### config.mk
export PLATFORM = ihp-sg13g2
export DESIGN_NAME = demux_1x4_scheduler
export DESIGN_NICKNAME = d
export VERILOG_FILES = /design/src/rtl/demux_1x4_scheduler.sv
export SDC_FILE = /design/constraint.sdc
export NUM_CORES = 1
export LEC_CHECK = 0
export BUFFER_PORTS_ARGS = -buffer_cell sg13g2_buf_2
export CORE_MARGIN = 24
export CORE_UTILIZATION = 35
export CTS_BUF_LIST = sg13g2_buf_16
export DETAILED_ROUTE_END_ITERATION = 16
export GPL_ROUTABILITY_DRIVEN = 1
export GPL_TIMING_DRIVEN = 0
export SETUP_SLACK_MARGIN = 0.5
export SYNTH_ARGS = -nofsm -noshare
export SYNTH_HDL_FRONTEND = slang
export SYNTH_SLANG_ARGS = --single-unit
### constraint.sdc
create_clock -name in_clk -period 1.92 [get_ports in_clk]
set_input_delay 0.576 -clock in_clk [delete_from_list [all_inputs] [get_ports in_clk]]
set_output_delay 0.576 -clock in_clk [all_outputs]
set_load 0.02 [all_outputs]
### src/rtl/demux_1x4_scheduler.sv
// Sequencer for a two-level 1-to-4 demux tree: accepts words via valid/ready,
// routes each to one channel (directed or round-robin), holds until delivered.
module demux_1x4_scheduler #(
   parameter int unsigned DATA_W = 8,
   parameter int unsigned DROP_W = 8
) (
   input  logic              in_clk,
   input  logic              in_rst_n,
   input  logic [DATA_W-1:0] in_data,
   input  logic              in_valid,
   output logic              out_ready,
   input  logic              in_mode,
   input  logic [1:0]        in_dest,
   input  logic [3:0]        in_enable,
   input  logic              in_ready_y1,
   input  logic              in_ready_y2,
   input  logic              in_ready_y3,
   input  logic              in_ready_y4,
   output logic [DATA_W-1:0] out_data,
   output logic              out_valid_y1,
   output logic              out_valid_y2,
   output logic              out_valid_y3,
   output logic              out_valid_y4,
   output logic              out_selec0,
   output logic              out_selec1,
   output logic              out_busy,
   output logic [DROP_W-1:0] out_drop_cnt
);

   typedef enum logic {StIdle, StHold} state_e;

   state_e            state_q, state_d;
   logic [DATA_W-1:0] data_q, data_d;
   logic [3:0]        valid_q, valid_d;
   logic [1:0]        k_q, k_d;
   logic [1:0]        ptr_q, ptr_d;
   logic              busy_q, busy_d;
   logic [DROP_W-1:0] drop_q, drop_d;

   logic [3:0] ready_vec;
   logic       complete, accept;
   logic       rr_found, tgt_ok;
   logic [1:0] ptr_eff, rr_k, tgt_k, idx;

   assign ready_vec = {in_ready_y4, in_ready_y3, in_ready_y2, in_ready_y1};
   assign complete  = (state_q == StHold) & ready_vec[k_q];
   assign out_ready = (state_q == StIdle) | ready_vec[k_q];
   assign accept    = in_valid & out_ready;

   // A delivery on this edge advances the pointer before the new word is scanned,
   // so back-to-back round-robin traffic rotates without repeating a channel.
   always_comb begin
      ptr_eff  = complete ? k_q + 2'd1 : ptr_q;
      rr_found = 1'b0;
      rr_k     = ptr_eff;
      idx      = ptr_eff;
      for (int i = 3; i >= 0; i--) begin
         idx = ptr_eff + 2'(i);
         if (in_enable[idx]) begin
            rr_found = 1'b1;
            rr_k     = idx;
         end
      end
   end

   assign tgt_k  = in_mode ? in_dest : rr_k;
   assign tgt_ok = in_mode ? in_enable[in_dest] : rr_found;

   always_comb begin
      state_d = state_q;
      data_d  = data_q;
      valid_d = valid_q;
      k_d     = k_q;
      ptr_d   = ptr_q;
      busy_d  = busy_q;
      drop_d  = drop_q;

      if (complete) begin
         ptr_d   = k_q + 2'd1;
         state_d = StIdle;
         data_d  = '0;
         valid_d = '0;
         k_d     = '0;
         busy_d  = 1'b0;
      end

      if (accept) begin
         if (tgt_ok) begin
            state_d = StHold;
            data_d  = in_data;
            valid_d = 4'b0001 << tgt_k;
            k_d     = tgt_k;
            busy_d  = 1'b1;
         end else if (drop_q != {DROP_W{1'b1}}) begin
            drop_d = drop_q + DROP_W'(1);
         end
      end
   end

   always_ff @(posedge in_clk or negedge in_rst_n) begin
      if (!in_rst_n) begin
         state_q <= StIdle;
         data_q  <= '0;
         valid_q <= '0;
         k_q     <= '0;
         ptr_q   <= '0;
         busy_q  <= 1'b0;
         drop_q  <= '0;
      end else begin
         state_q <= state_d;
         data_q  <= data_d;
         valid_q <= valid_d;
         k_q     <= k_d;
         ptr_q   <= ptr_d;
         busy_q  <= busy_d;
         drop_q  <= drop_d;
      end
   end

   assign out_data     = data_q;
   assign out_valid_y1 = valid_q[0];
   assign out_valid_y2 = valid_q[1];
   assign out_valid_y3 = valid_q[2];
   assign out_valid_y4 = valid_q[3];
   assign out_selec0   = k_q[1];
   assign out_selec1   = k_q[0];
   assign out_busy     = busy_q;
   assign out_drop_cnt = drop_q;

endmodule

==> results of run 1 <==
worst max-delay path: cells and delay by family:
family | cells | cell delay (ps)
buffers and inverters | 3 | 310
multiplexers | 1 | 140
AND/OR/NAND/NOR | 2 | 140
AO/OA/AOI/OAI | 4 | 540
timing repair:
action | 4_1_cts | 5_1_grt
setup endpoints to repair | 22 | 25
hold buffers | 0 | 0
setup buffers | 20 | 10
pin swaps | 10 | 10
gates resized for setup | 32 | 10
through the flow:
| step | setup TNS (ps) | setup WS [ps] |
|---|---|---|
| after floorplan | 0 | 248.9 |
| after global placement | -127.0 | -32.04 |
| after detailed placement | -200.7 | -50.41 |
| after CTS | 0 | 283.9 |
| after global routing | 0 | 139.8 |
| final | 0 | 239.6 |
cells in the mapped netlist (all sizes together):
| master | count | area (µm²) |
|---|---|---|
| nand2 | 27 | 196.0 |
| dfrbpq | 26 | 1274 |
| o21ai | 17 | 154.2 |
| and2 | 9 | 83.46 |
| inv | 9 | 48.99 |
| a21oi | 8 | 72.58 |
| a21o | 7 | 88.91 |
| nor2 | 7 | 50.80 |
| nand3 | 6 | 54.43 |
| buf | 5 | 52.62 |
| xnor2 | 5 | 72.58 |
| mux2 | 4 | 76.20 |
| nand2b | 4 | 36.29 |
| and3 | 2 | 25.40 |
| mux4 | 2 | 76.20 |
| nand4 | 2 | 21.77 |
| nor2b | 2 | 18.14 |
| xor2 | 2 | 29.03 |
| a221oi | 1 | 14.52 |
| a22oi | 1 | 10.85 |
| nand3b | 1 | 12.70 |
| nor3 | 1 | 9.072 |
| or4 | 1 | 14.52 |
kinds of logic after synthesis:
| group | Yosys count | share of synthesized area [%] |
|---|---|---|
| and+or+nand+nor | 62 | 20.96 |
| DFF | 26 | 51.09 |
| AOI/OAI and AO/OA | 34 | 13.68 |
| buffers and inverters | 14 | 4.076 |
| xor gates and xnor gates | 7 | 4.076 |
| muxes | 6 | 6.114 |
layout make-up:
class	count	area, µm²
plain buffers	5	145.2
clock buffers	5	226.8
clock inverters	2	10.89
fillers	344	2713
inverters	9	54.43
multi-input cells	109	1170
flip-flops and latches	26	1274
repair buffers	83	1074
layer usage:
layer | vias to the layer above | wire [µm]
Metal4 | 0 | 145
Metal3 | 23 | 2381
Metal1 | 709 | -
Metal2 | 555 | 3485
Metal5 | - | 0
report_power, final:
part / total, W / switching [W] / internal (W)
clock network: 0.000535 / 0.000153 / 0.000382
logic: 0.000976 / 0.000465 / 0.000512
registers: 0.00113 / 0.0000947 / 0.00103
total: 0.00264 / 0.000712 / 0.00192
how the worst max path moves through the flow:
stage / start / to / slack (ps) / cells after the start
6_report: in_ready_y4 / valid_q[0]$_DFF_PN0_ / 240 / 10
5_1_grt: in_ready_y4 / valid_q[2]$_DFF_PN0_ / 140 / 9
4_1_cts: in_ready_y4 / valid_q[2]$_DFF_PN0_ / 280 / 9
3_5_place_dp: in_ready_y4 / valid_q[0]$_DFF_PN0_ / -50 / 8
3_3_place_gp: in_ready_y4 / valid_q[0]$_DFF_PN0_ / -30 / 8
2_1_floorplan: in_ready_y2 / valid_q[0]$_DFF_PN0_ / 250 / 7
sequential cells by signal (all words and copies together) (netlist names):
register / cells
state_q: 1
out_drop_cnt: 8
out_busy: 1
valid_q: 4
k_q: 2
ptr_q: 2
out_data: 8
==> out/metrics.cfg, run 1 <==
[timing]
finalMaxSlewViolations = 0
slew_headroom_pct = 90.35
rsz0062_at_grt = yes
hold_viol = 0
worst_pin_slew_ps = 242.1
setup_viol = 0
skew_ps = 1.639
drv_fanout = 0
hold_slack_ps = 282.4
clock.fmax_ghz = 0.5951
finalCriticalPeriod_ps = 1680
finalCritPeriodShare_pct = 87.52

[global_route]
grt_use_total_pct = 4.681
antenna_found_initial = 0
use_metal3_pct = 6.749
metal4_usage_pct = 0.1836
grtUsagemetal2_pct = 12.48
grt_busiest_layer = Metal2
grt_pass1_wl_um = 9309
grt_max_degree = 9
grt_pass1_vias = 1416
gr-total-overflow = 0

[clocking]
cts_buffers = 5
cts-root-buf = buf_16
htree_levels = 2
clock_latency_ps = 130
cts_tree = built
clkSlewWorstSetupHoldPaths_ps = 20
ctsLongestPathBuffers = 2
cts.sinks = 26

[placement]
dp_hpwl_um = 4254
place_congestion = 0.4942
io_buffers = 45
placed_cell_area_mm2 = 0.003065
dp_cells = 202

[outcome]
status = finished clean

[worst_setup_path]
critPathRequiredTime_ps = 1940
reg2regPathDepth = 10
worst_setup_path_end_kind = flop
cp-start-kind = input pin
r2r_slack_ps = 400
rr_startpoint = k_q[1]$_DFF_PN0_
cp_common_cell = a21o_1
max_stage_delay_ps = 190
crit_chain = buf_16 -> mux2_2 -> a21o_1 -> a22oi_1 -> buf_1 -> nor2_1 -> a221oi_1 -> buf_2 -> and2_1 -> a21o_1
cp_max_fo = 4
r2r_end = valid_q[0]$_DFF_PN0_
cpMaxStageDelayCell = a22oi_1
cp.arrival_ps = 1700
critPathKind = input pin to flop

[finish]
final_cell_mix = 39 x buf_2, 30 x buf_1, 26 x dfrbpq_1, 17 x o21ai_1, 16 x nand2_1
finalInstanceArea_mm2 = 0.003955
final_common_cell = buf_2
final_cells = 239
drive_gt1_share_pct = 34.31
syn_to_final_growth_pct = 58.66
final_util_pct = 59.32
n_antenna_cell = 0
final_nets = 261

[drt]
drc = 0
viasPerCell = 5.385
drt_wl_total_um = 6012
vias = 1287
drt_iter0_drc = 58
routedWlPerCell_um = 25.15
firstDrtPassIters = 4
detail-route-antenna-nets = 0

[floorplan]
coreArea_mm2 = 0.006668
ios = 46
die_x_um = 132.4
rows = 21
die_h_um = 132.4
initial_core_util_pct = 37.39
dieArea_mm2 = 0.01753
taps = 0

[power_and_ir_drop]
leakage_nw = 209.1
finalPower_w = 0.002637
p_per_area_mw_per_mm2 = 666.7
vdd_drop_max_mv = 8.386

[yosys]
synth.distinct_cells = 27
syn_avg_cell_area_um2 = 16.73
synth_area_mm2 = 0.002493
ys_ff_latch = 26
synth_fp_nets = 171
synth_cells = 149
yosys_warnings = 1
ys_seq_area_share_pct = 51.09

[min_path]
holdPathStages = 2
min_from = valid_q[1]$_DFF_PN0_
min_to = valid_q[1]$_DFF_PN0_
hold_class = flop to flop

[flow_run]
cap_violations = 0

Power figures use the tool's default switching activity.
==> run 2, diff against run 1 <==
Clock period 1.92 ns to 1.6 ns, I/O delays scaled along.
==> out/metrics.cfg, run 2 (synthesis gave the netlist of run 1 again) <==
[power_and_ir_drop]
finalPower_w = 0.003201  ; +21%
leakage_nw = 204.8  ; -2.1%
vdd_drop_max_mv = 7.375  ; -12%
p_per_area_mw_per_mm2 = 806.6  ; +21%

[drt]
vias = 1382  ; +7.4%
drt_iter0_drc = 136  ; +130%
wl_metal4_um = 172  ; +19%
routedWlPerCell_um = 25.94  ; +3.1%
detail-route-antenna-nets = 0  ; unchanged
wl_metal3_um = 2267  ; -4.8%
metal2Wirelength_um = 3865  ; +11%
viasPerCell = 5.687  ; +5.6%
highest_layer = Metal4
drc = 0  ; unchanged
firstDrtPassIters = 4  ; unchanged
drt_wl_total_um = 6304  ; +4.9%

[finish]
drive_gt1_share_pct = 35.39  ; +1.1 points
final_common_cell = buf_2
final_cell_mix = 41 x buf_2, 31 x buf_1, 26 x dfrbpq_1, 17 x o21ai_1, 16 x nand2_1
final_nets = 265  ; +1.5%
syn_to_final_growth_pct = 59.17
nFillCells = 351  ; +2.0%
n_antenna_cell = 0  ; unchanged
finalInstanceArea_mm2 = 0.003968  ; +0.32%

[timing]
slew_headroom_pct = 89.28  ; -1.1 points
worst_pin_slew_ps = 268.9  ; +26.82 ps
rsz0062_at_grt = yes
drv_fanout = 0  ; unchanged
setup_viol = 0  ; unchanged
finalCriticalPeriod_ps = 1566
finalMaxSlewViolations = 0  ; unchanged
clock.fmax_ghz = 0.6387
skew_ps = 2.563  ; +0.9238 ps
finalCritPeriodShare_pct = 97.86
hold_viol = 0  ; unchanged

[floorplan]
ios = 46  ; unchanged
initial_core_util_pct = 37.39  ; unchanged
taps = 0  ; unchanged
rows = 21  ; unchanged
coreArea_mm2 = 0.006668  ; unchanged
die_h_um = 132.4  ; unchanged
dieArea_mm2 = 0.01753  ; unchanged
die_x_um = 132.4  ; unchanged

[placement]
io_buffers = 45  ; unchanged
placed_cell_area_mm2 = 0.003095  ; +1.0%
place_congestion = 0.4940  ; about the same
dp_hpwl_um = 4451  ; +4.6%

[worst_setup_path]
critPathRequiredTime_ps = 1620  ; -320 ps
r2r_end = valid_q[2]$_DFF_PN0_
worst_setup_path_end_kind = flop
max_stage_delay_ps = 210  ; +20 ps
cp_common_cell = a21o_1
cpMaxStageDelayCell = mux2_1
reg2regPathDepth = 9  ; -1
cp-start-kind = input pin
cp_max_fo = 5  ; +1
rr_startpoint = k_q[1]$_DFF_PN0_
crit_end = valid_q[2]$_DFF_PN0_
cp.arrival_ps = 1580  ; -120 ps
critPathLaunch = in_ready_y2
critPathKind = input pin to flop
r2r_slack_ps = 90  ; -310 ps
crit_chain = buf_8 -> mux2_2 -> a21o_1 -> a22oi_1 -> mux2_1 -> o21ai_1 -> nand3_1 -> buf_4 -> a21o_1

[clocking]
cts_buffers = 5  ; unchanged
clkSlewWorstSetupHoldPaths_ps = 20  ; about the same
clock_latency_ps = 140  ; about the same
htree_levels = 2  ; unchanged
cts.sinks = 26  ; unchanged
cts_tree = built
cts_hold_buf = 0  ; unchanged
cts-root-buf = buf_16
ctsLongestPathBuffers = 2  ; unchanged

[global_route]
grt_use_total_pct = 4.990  ; +0.31 points
antenna_found_initial = 0  ; unchanged
grt_max_degree = 9  ; unchanged
grt_pass1_wl_um = 9626  ; +3.4%
gr-total-overflow = 0  ; unchanged
grt_pass1_vias = 1353  ; -4.4%

[flow_run]
cap_violations = 0  ; unchanged

[outcome]
status = finished clean

[min_path]
hold_class = flop to flop

==> run 2: metrics by stage <==
| step | TNS (ps) | hold WS [ps] | cells | worst slack (ps) | util [%] |
|---|---|---|---|---|---|
| floorplan | 0 | 321.9 | 149 | 24.92 | - |
| global placement | -1331 | 275.8 | 194 | -214.6 | 45.55 |
| detailed placement | -1692 | 276.5 | 202 | -215.9 | 46.42 |
| CTS | 0 | 282.6 | 238 | 56.83 | 57.58 |
| global route | -129.2 | 295.5 | 243 | -38.67 | 59.51 |
| finish | 0 | 279.4 | 243 | 34.24 | 59.51 |
==> run 2: worst max-delay path, delay by kind of cell <==
kind,cells,cell delay [ps]
AOI/OAI and AO/OA,4,510
buffers and inverters,2,160
and+or+nand+nor,1,90
muxes,2,350
==> run 2: area by class of cell <==
cell class / instances / area (µm²) / share of cell area, %
Buffer: 5 / 145.2 / 3.658
Clock buffer: 5 / 226.8 / 5.716
Clock inverter: 2 / 10.89 / 0.2743
Inverter: 9 / 54.43 / 1.372
Multi-Input combinational cell: 109 / 1178 / 29.68
Sequential cell: 26 / 1274 / 32.10
Timing Repair Buffer: 87 / 1080 / 27.21
==> run 2: worst min path at each step <==
stage,slack (ps),to,cells after the start,from
floorplan,320,valid_q[1]$_DFF_PN0_,2,valid_q[1]$_DFF_PN0_
global placement,280,valid_q[3]$_DFF_PN0_,2,valid_q[3]$_DFF_PN0_
detailed placement,280,valid_q[1]$_DFF_PN0_,2,valid_q[1]$_DFF_PN0_
CTS,280,valid_q[1]$_DFF_PN0_,2,valid_q[1]$_DFF_PN0_
global route,300,valid_q[1]$_DFF_PN0_,2,valid_q[1]$_DFF_PN0_
finish,280,valid_q[1]$_DFF_PN0_,2,valid_q[1]$_DFF_PN0_
==> run 2: report_power, final <==
group | total, W | internal, W | switching [W]
clock network | 0.000650 | 0.000459 | 0.000191
registers | 0.00135 | 0.00124 | 0.000117
logic | 0.00120 | 0.000631 | 0.000566
total | 0.00320 | 0.00233 | 0.000874
==> run 2: per-layer routing <==
layer / global-route usage (%) / vias to the layer above
Metal5: 0 / -
Metal1: - / 717
Metal2: 14.56 / 621
Metal3: 6.385 / 44
Metal4: 0 / 0
==> run 2: timing repair <==
item                                    4_1_cts  5_1_grt
setup buffers                                29        5
endpoints found under the setup margin       25       26
pin swaps                                    10        6
resized for setup                            25       11
==> run 3, diff against run 2 <==
Settings changed: CORE_MARGIN 24 to not set, CTS_BUF_LIST sg13g2_buf_16 to sg13g2_buf_8.
==> out/metrics.cfg, run 3 (synthesis gave the netlist of run 1 again) <==
[outcome]
status = finished clean

[global_route]
grt_pass1_vias = 1374  ; +1.6%
gr-total-overflow = 0  ; unchanged
grt_max_degree = 9  ; unchanged
grt_pass1_wl_um = 9036  ; -6.1%
grt_use_total_pct = 5.747  ; +0.76 points
antenna_found_initial = 0  ; unchanged

[finish]
finalInstanceArea_mm2 = 0.003859  ; -2.7%
nFillCells = 347  ; -1.1%
n_antenna_cell = 0  ; unchanged
drive_gt1_share_pct = 37.61  ; +2.2 points
final_nets = 256  ; -3.4%
syn_to_final_growth_pct = 54.80
final_cell_mix = 41 x buf_2, 26 x dfrbpq_1, 22 x buf_1, 17 x o21ai_1, 15 x nand2_1
final_common_cell = buf_2

[floorplan]
die_x_um = 119.4  ; -9.8%
die_h_um = 119.4  ; -9.8%
dieArea_mm2 = 0.01426  ; -19%
coreArea_mm2 = 0.006668  ; unchanged
initial_core_util_pct = 37.39  ; unchanged
ios = 46  ; unchanged
taps = 0  ; unchanged
rows = 21  ; unchanged

[drt]
drc = 0  ; unchanged
viasPerCell = 5.650  ; -0.66%
firstDrtPassIters = 4  ; unchanged
detail-route-antenna-nets = 0  ; unchanged
drt_iter0_drc = 86  ; -37%
routedWlPerCell_um = 25.22  ; -2.8%
vias = 1322  ; -4.3%
drt_wl_total_um = 5902  ; -6.4%

[worst_setup_path]
r2r_slack_ps = 60  ; -30 ps
worst_setup_path_end_kind = flop
critPathKind = input pin to flop
cp.arrival_ps = 1610  ; +30 ps
rr_startpoint = k_q[1]$_DFF_PN0_
reg2regPathDepth = 9  ; unchanged
max_stage_delay_ps = 200  ; about the same
cp-start-kind = input pin
cp_max_fo = 5  ; unchanged
cp_common_cell = a21o_1
crit_chain = buf_16 -> mux2_2 -> a21o_1 -> a22oi_1 -> mux2_1 -> o21ai_1 -> nand3_1 -> buf_4 -> a21o_1
cpMaxStageDelayCell = mux2_1
critPathRequiredTime_ps = 1630  ; about the same
r2r_end = valid_q[0]$_DFF_PN0_

[timing]
drv_fanout = 0  ; unchanged
worst_pin_slew_ps = 249.5  ; -19.43 ps
rsz0062_at_grt = yes
finalCritPeriodShare_pct = 98.88  ; +1.0 points
finalMaxSlewViolations = 0  ; unchanged
fin_ws_ps = 17.94  ; -16.30 ps
setup_viol = 0  ; unchanged
skew_ps = 2.693  ; +0.1301 ps
hold_viol = 0  ; unchanged
clock.fmax_ghz = 0.6321  ; -1.0%
slew_headroom_pct = 90.05  ; +0.77 points
finalCriticalPeriod_ps = 1582  ; +16.30 ps

[clocking]
htree_levels = 2  ; unchanged
cts-root-buf = buf_8
cts_tree = built
ctsLongestPathBuffers = 2  ; unchanged
cts_hold_buf = 0  ; unchanged
clock_latency_ps = 140  ; about the same
cts.sinks = 26  ; unchanged
clkSlewWorstSetupHoldPaths_ps = 30  ; about the same
cts_buffers = 5  ; unchanged

[placement]
placed_cell_area_mm2 = 0.003088  ; -0.23%
dp_hpwl_um = 4221  ; -5.2%
place_congestion = 0.4550  ; -7.9%
io_buffers = 45  ; unchanged
dp_worst_setup_slack_ps = -250.5  ; -34.68 ps

[min_path]
holdPathStages = 2  ; unchanged
hold_class = flop to flop
min_to = valid_q[3]$_DFF_PN0_
min_from = valid_q[3]$_DFF_PN0_

[power_and_ir_drop]
leakage_nw = 213.7  ; +4.3%
vdd_drop_max_mv = 4.313  ; -42%
p_per_area_mw_per_mm2 = 766.5  ; -5.0%

[flow_run]
cap_violations = 0  ; unchanged

run 3: critical path: cells and delay by family:
family	cells	cell delay [ps]
buffers and inverters	2	170
AOI/OAI and AO/OA	4	500
muxes	2	340
and+or+nand+nor	1	120
run 3: power breakdown:
group          switching (W)  total (W)  internal (W)
clock network       0.000155   0.000389      0.000234
registers           0.000118    0.00135       0.00124
logic               0.000565    0.00122      0.000650
run 3: how the worst max path moves through the flow:
| stage | start | end | slack (ps) | depth (start not counted) |
|---|---|---|---|---|
| after floorplan | in_ready_y2 | valid_q[0]$_DFF_PN0_ | 20 | 7 |
| after global placement | in_ready_y4 | valid_q[2]$_DFF_PN0_ | -220 | 8 |
| after detailed placement | in_ready_y4 | valid_q[2]$_DFF_PN0_ | -250 | 8 |
| after CTS | in_ready_y4 | valid_q[0]$_DFF_PN0_ | 90 | 11 |
| after global routing | in_ready_y4 | k_q[0]$_DFF_PN0_ | -60 | 9 |
| final | in_ready_y4 | valid_q[0]$_DFF_PN0_ | 20 | 9 |
run 3: timing repair:
item                       4_1_cts  5_1_grt
pin swaps                       15        8
gates resized for setup         31       10
setup endpoints to repair       25       26
cloned                           0        0
setup buffers                   17        9
run 3: stage by stage:
stage,hold slack [ps],power [W],setup TNS [ps],cells,utilization (%)
2_1_floorplan,321.9,0.001954,0,149,-
3_3_place_gp,275.8,0.002260,-1366,194,45.55
3_5_place_dp,278.6,0.002299,-1940,201,46.31
4_1_cts,286.7,0.002881,0,225,55.07
5_1_grt,304.8,0.003109,-259.1,234,57.88
6_report,283.2,0.002958,0,234,57.88
run 3: cell type report:
type	count	area, µm²	area share (%)
plain buffers	5	145.2	3.761
flip-flops and latches	26	1274	33.00
inverters	9	61.69	1.598
repair buffers	78	1067	27.64
multi-input cells	109	1183	30.65
clock buffers	5	117.9	3.056
clock inverters	2	10.89	0.2821
run 3: per-layer routing:
| layer | part of all wire [%] | track usage (%) | wire length [µm] |
|---|---|---|---|
| Metal5 | 0 | 0 | 0 |
| Metal4 | 3.0 | 0 | 176 |
| Metal3 | 36 | 7.924 | 2148 |
| Metal2 | 61 | 16.08 | 3577 |
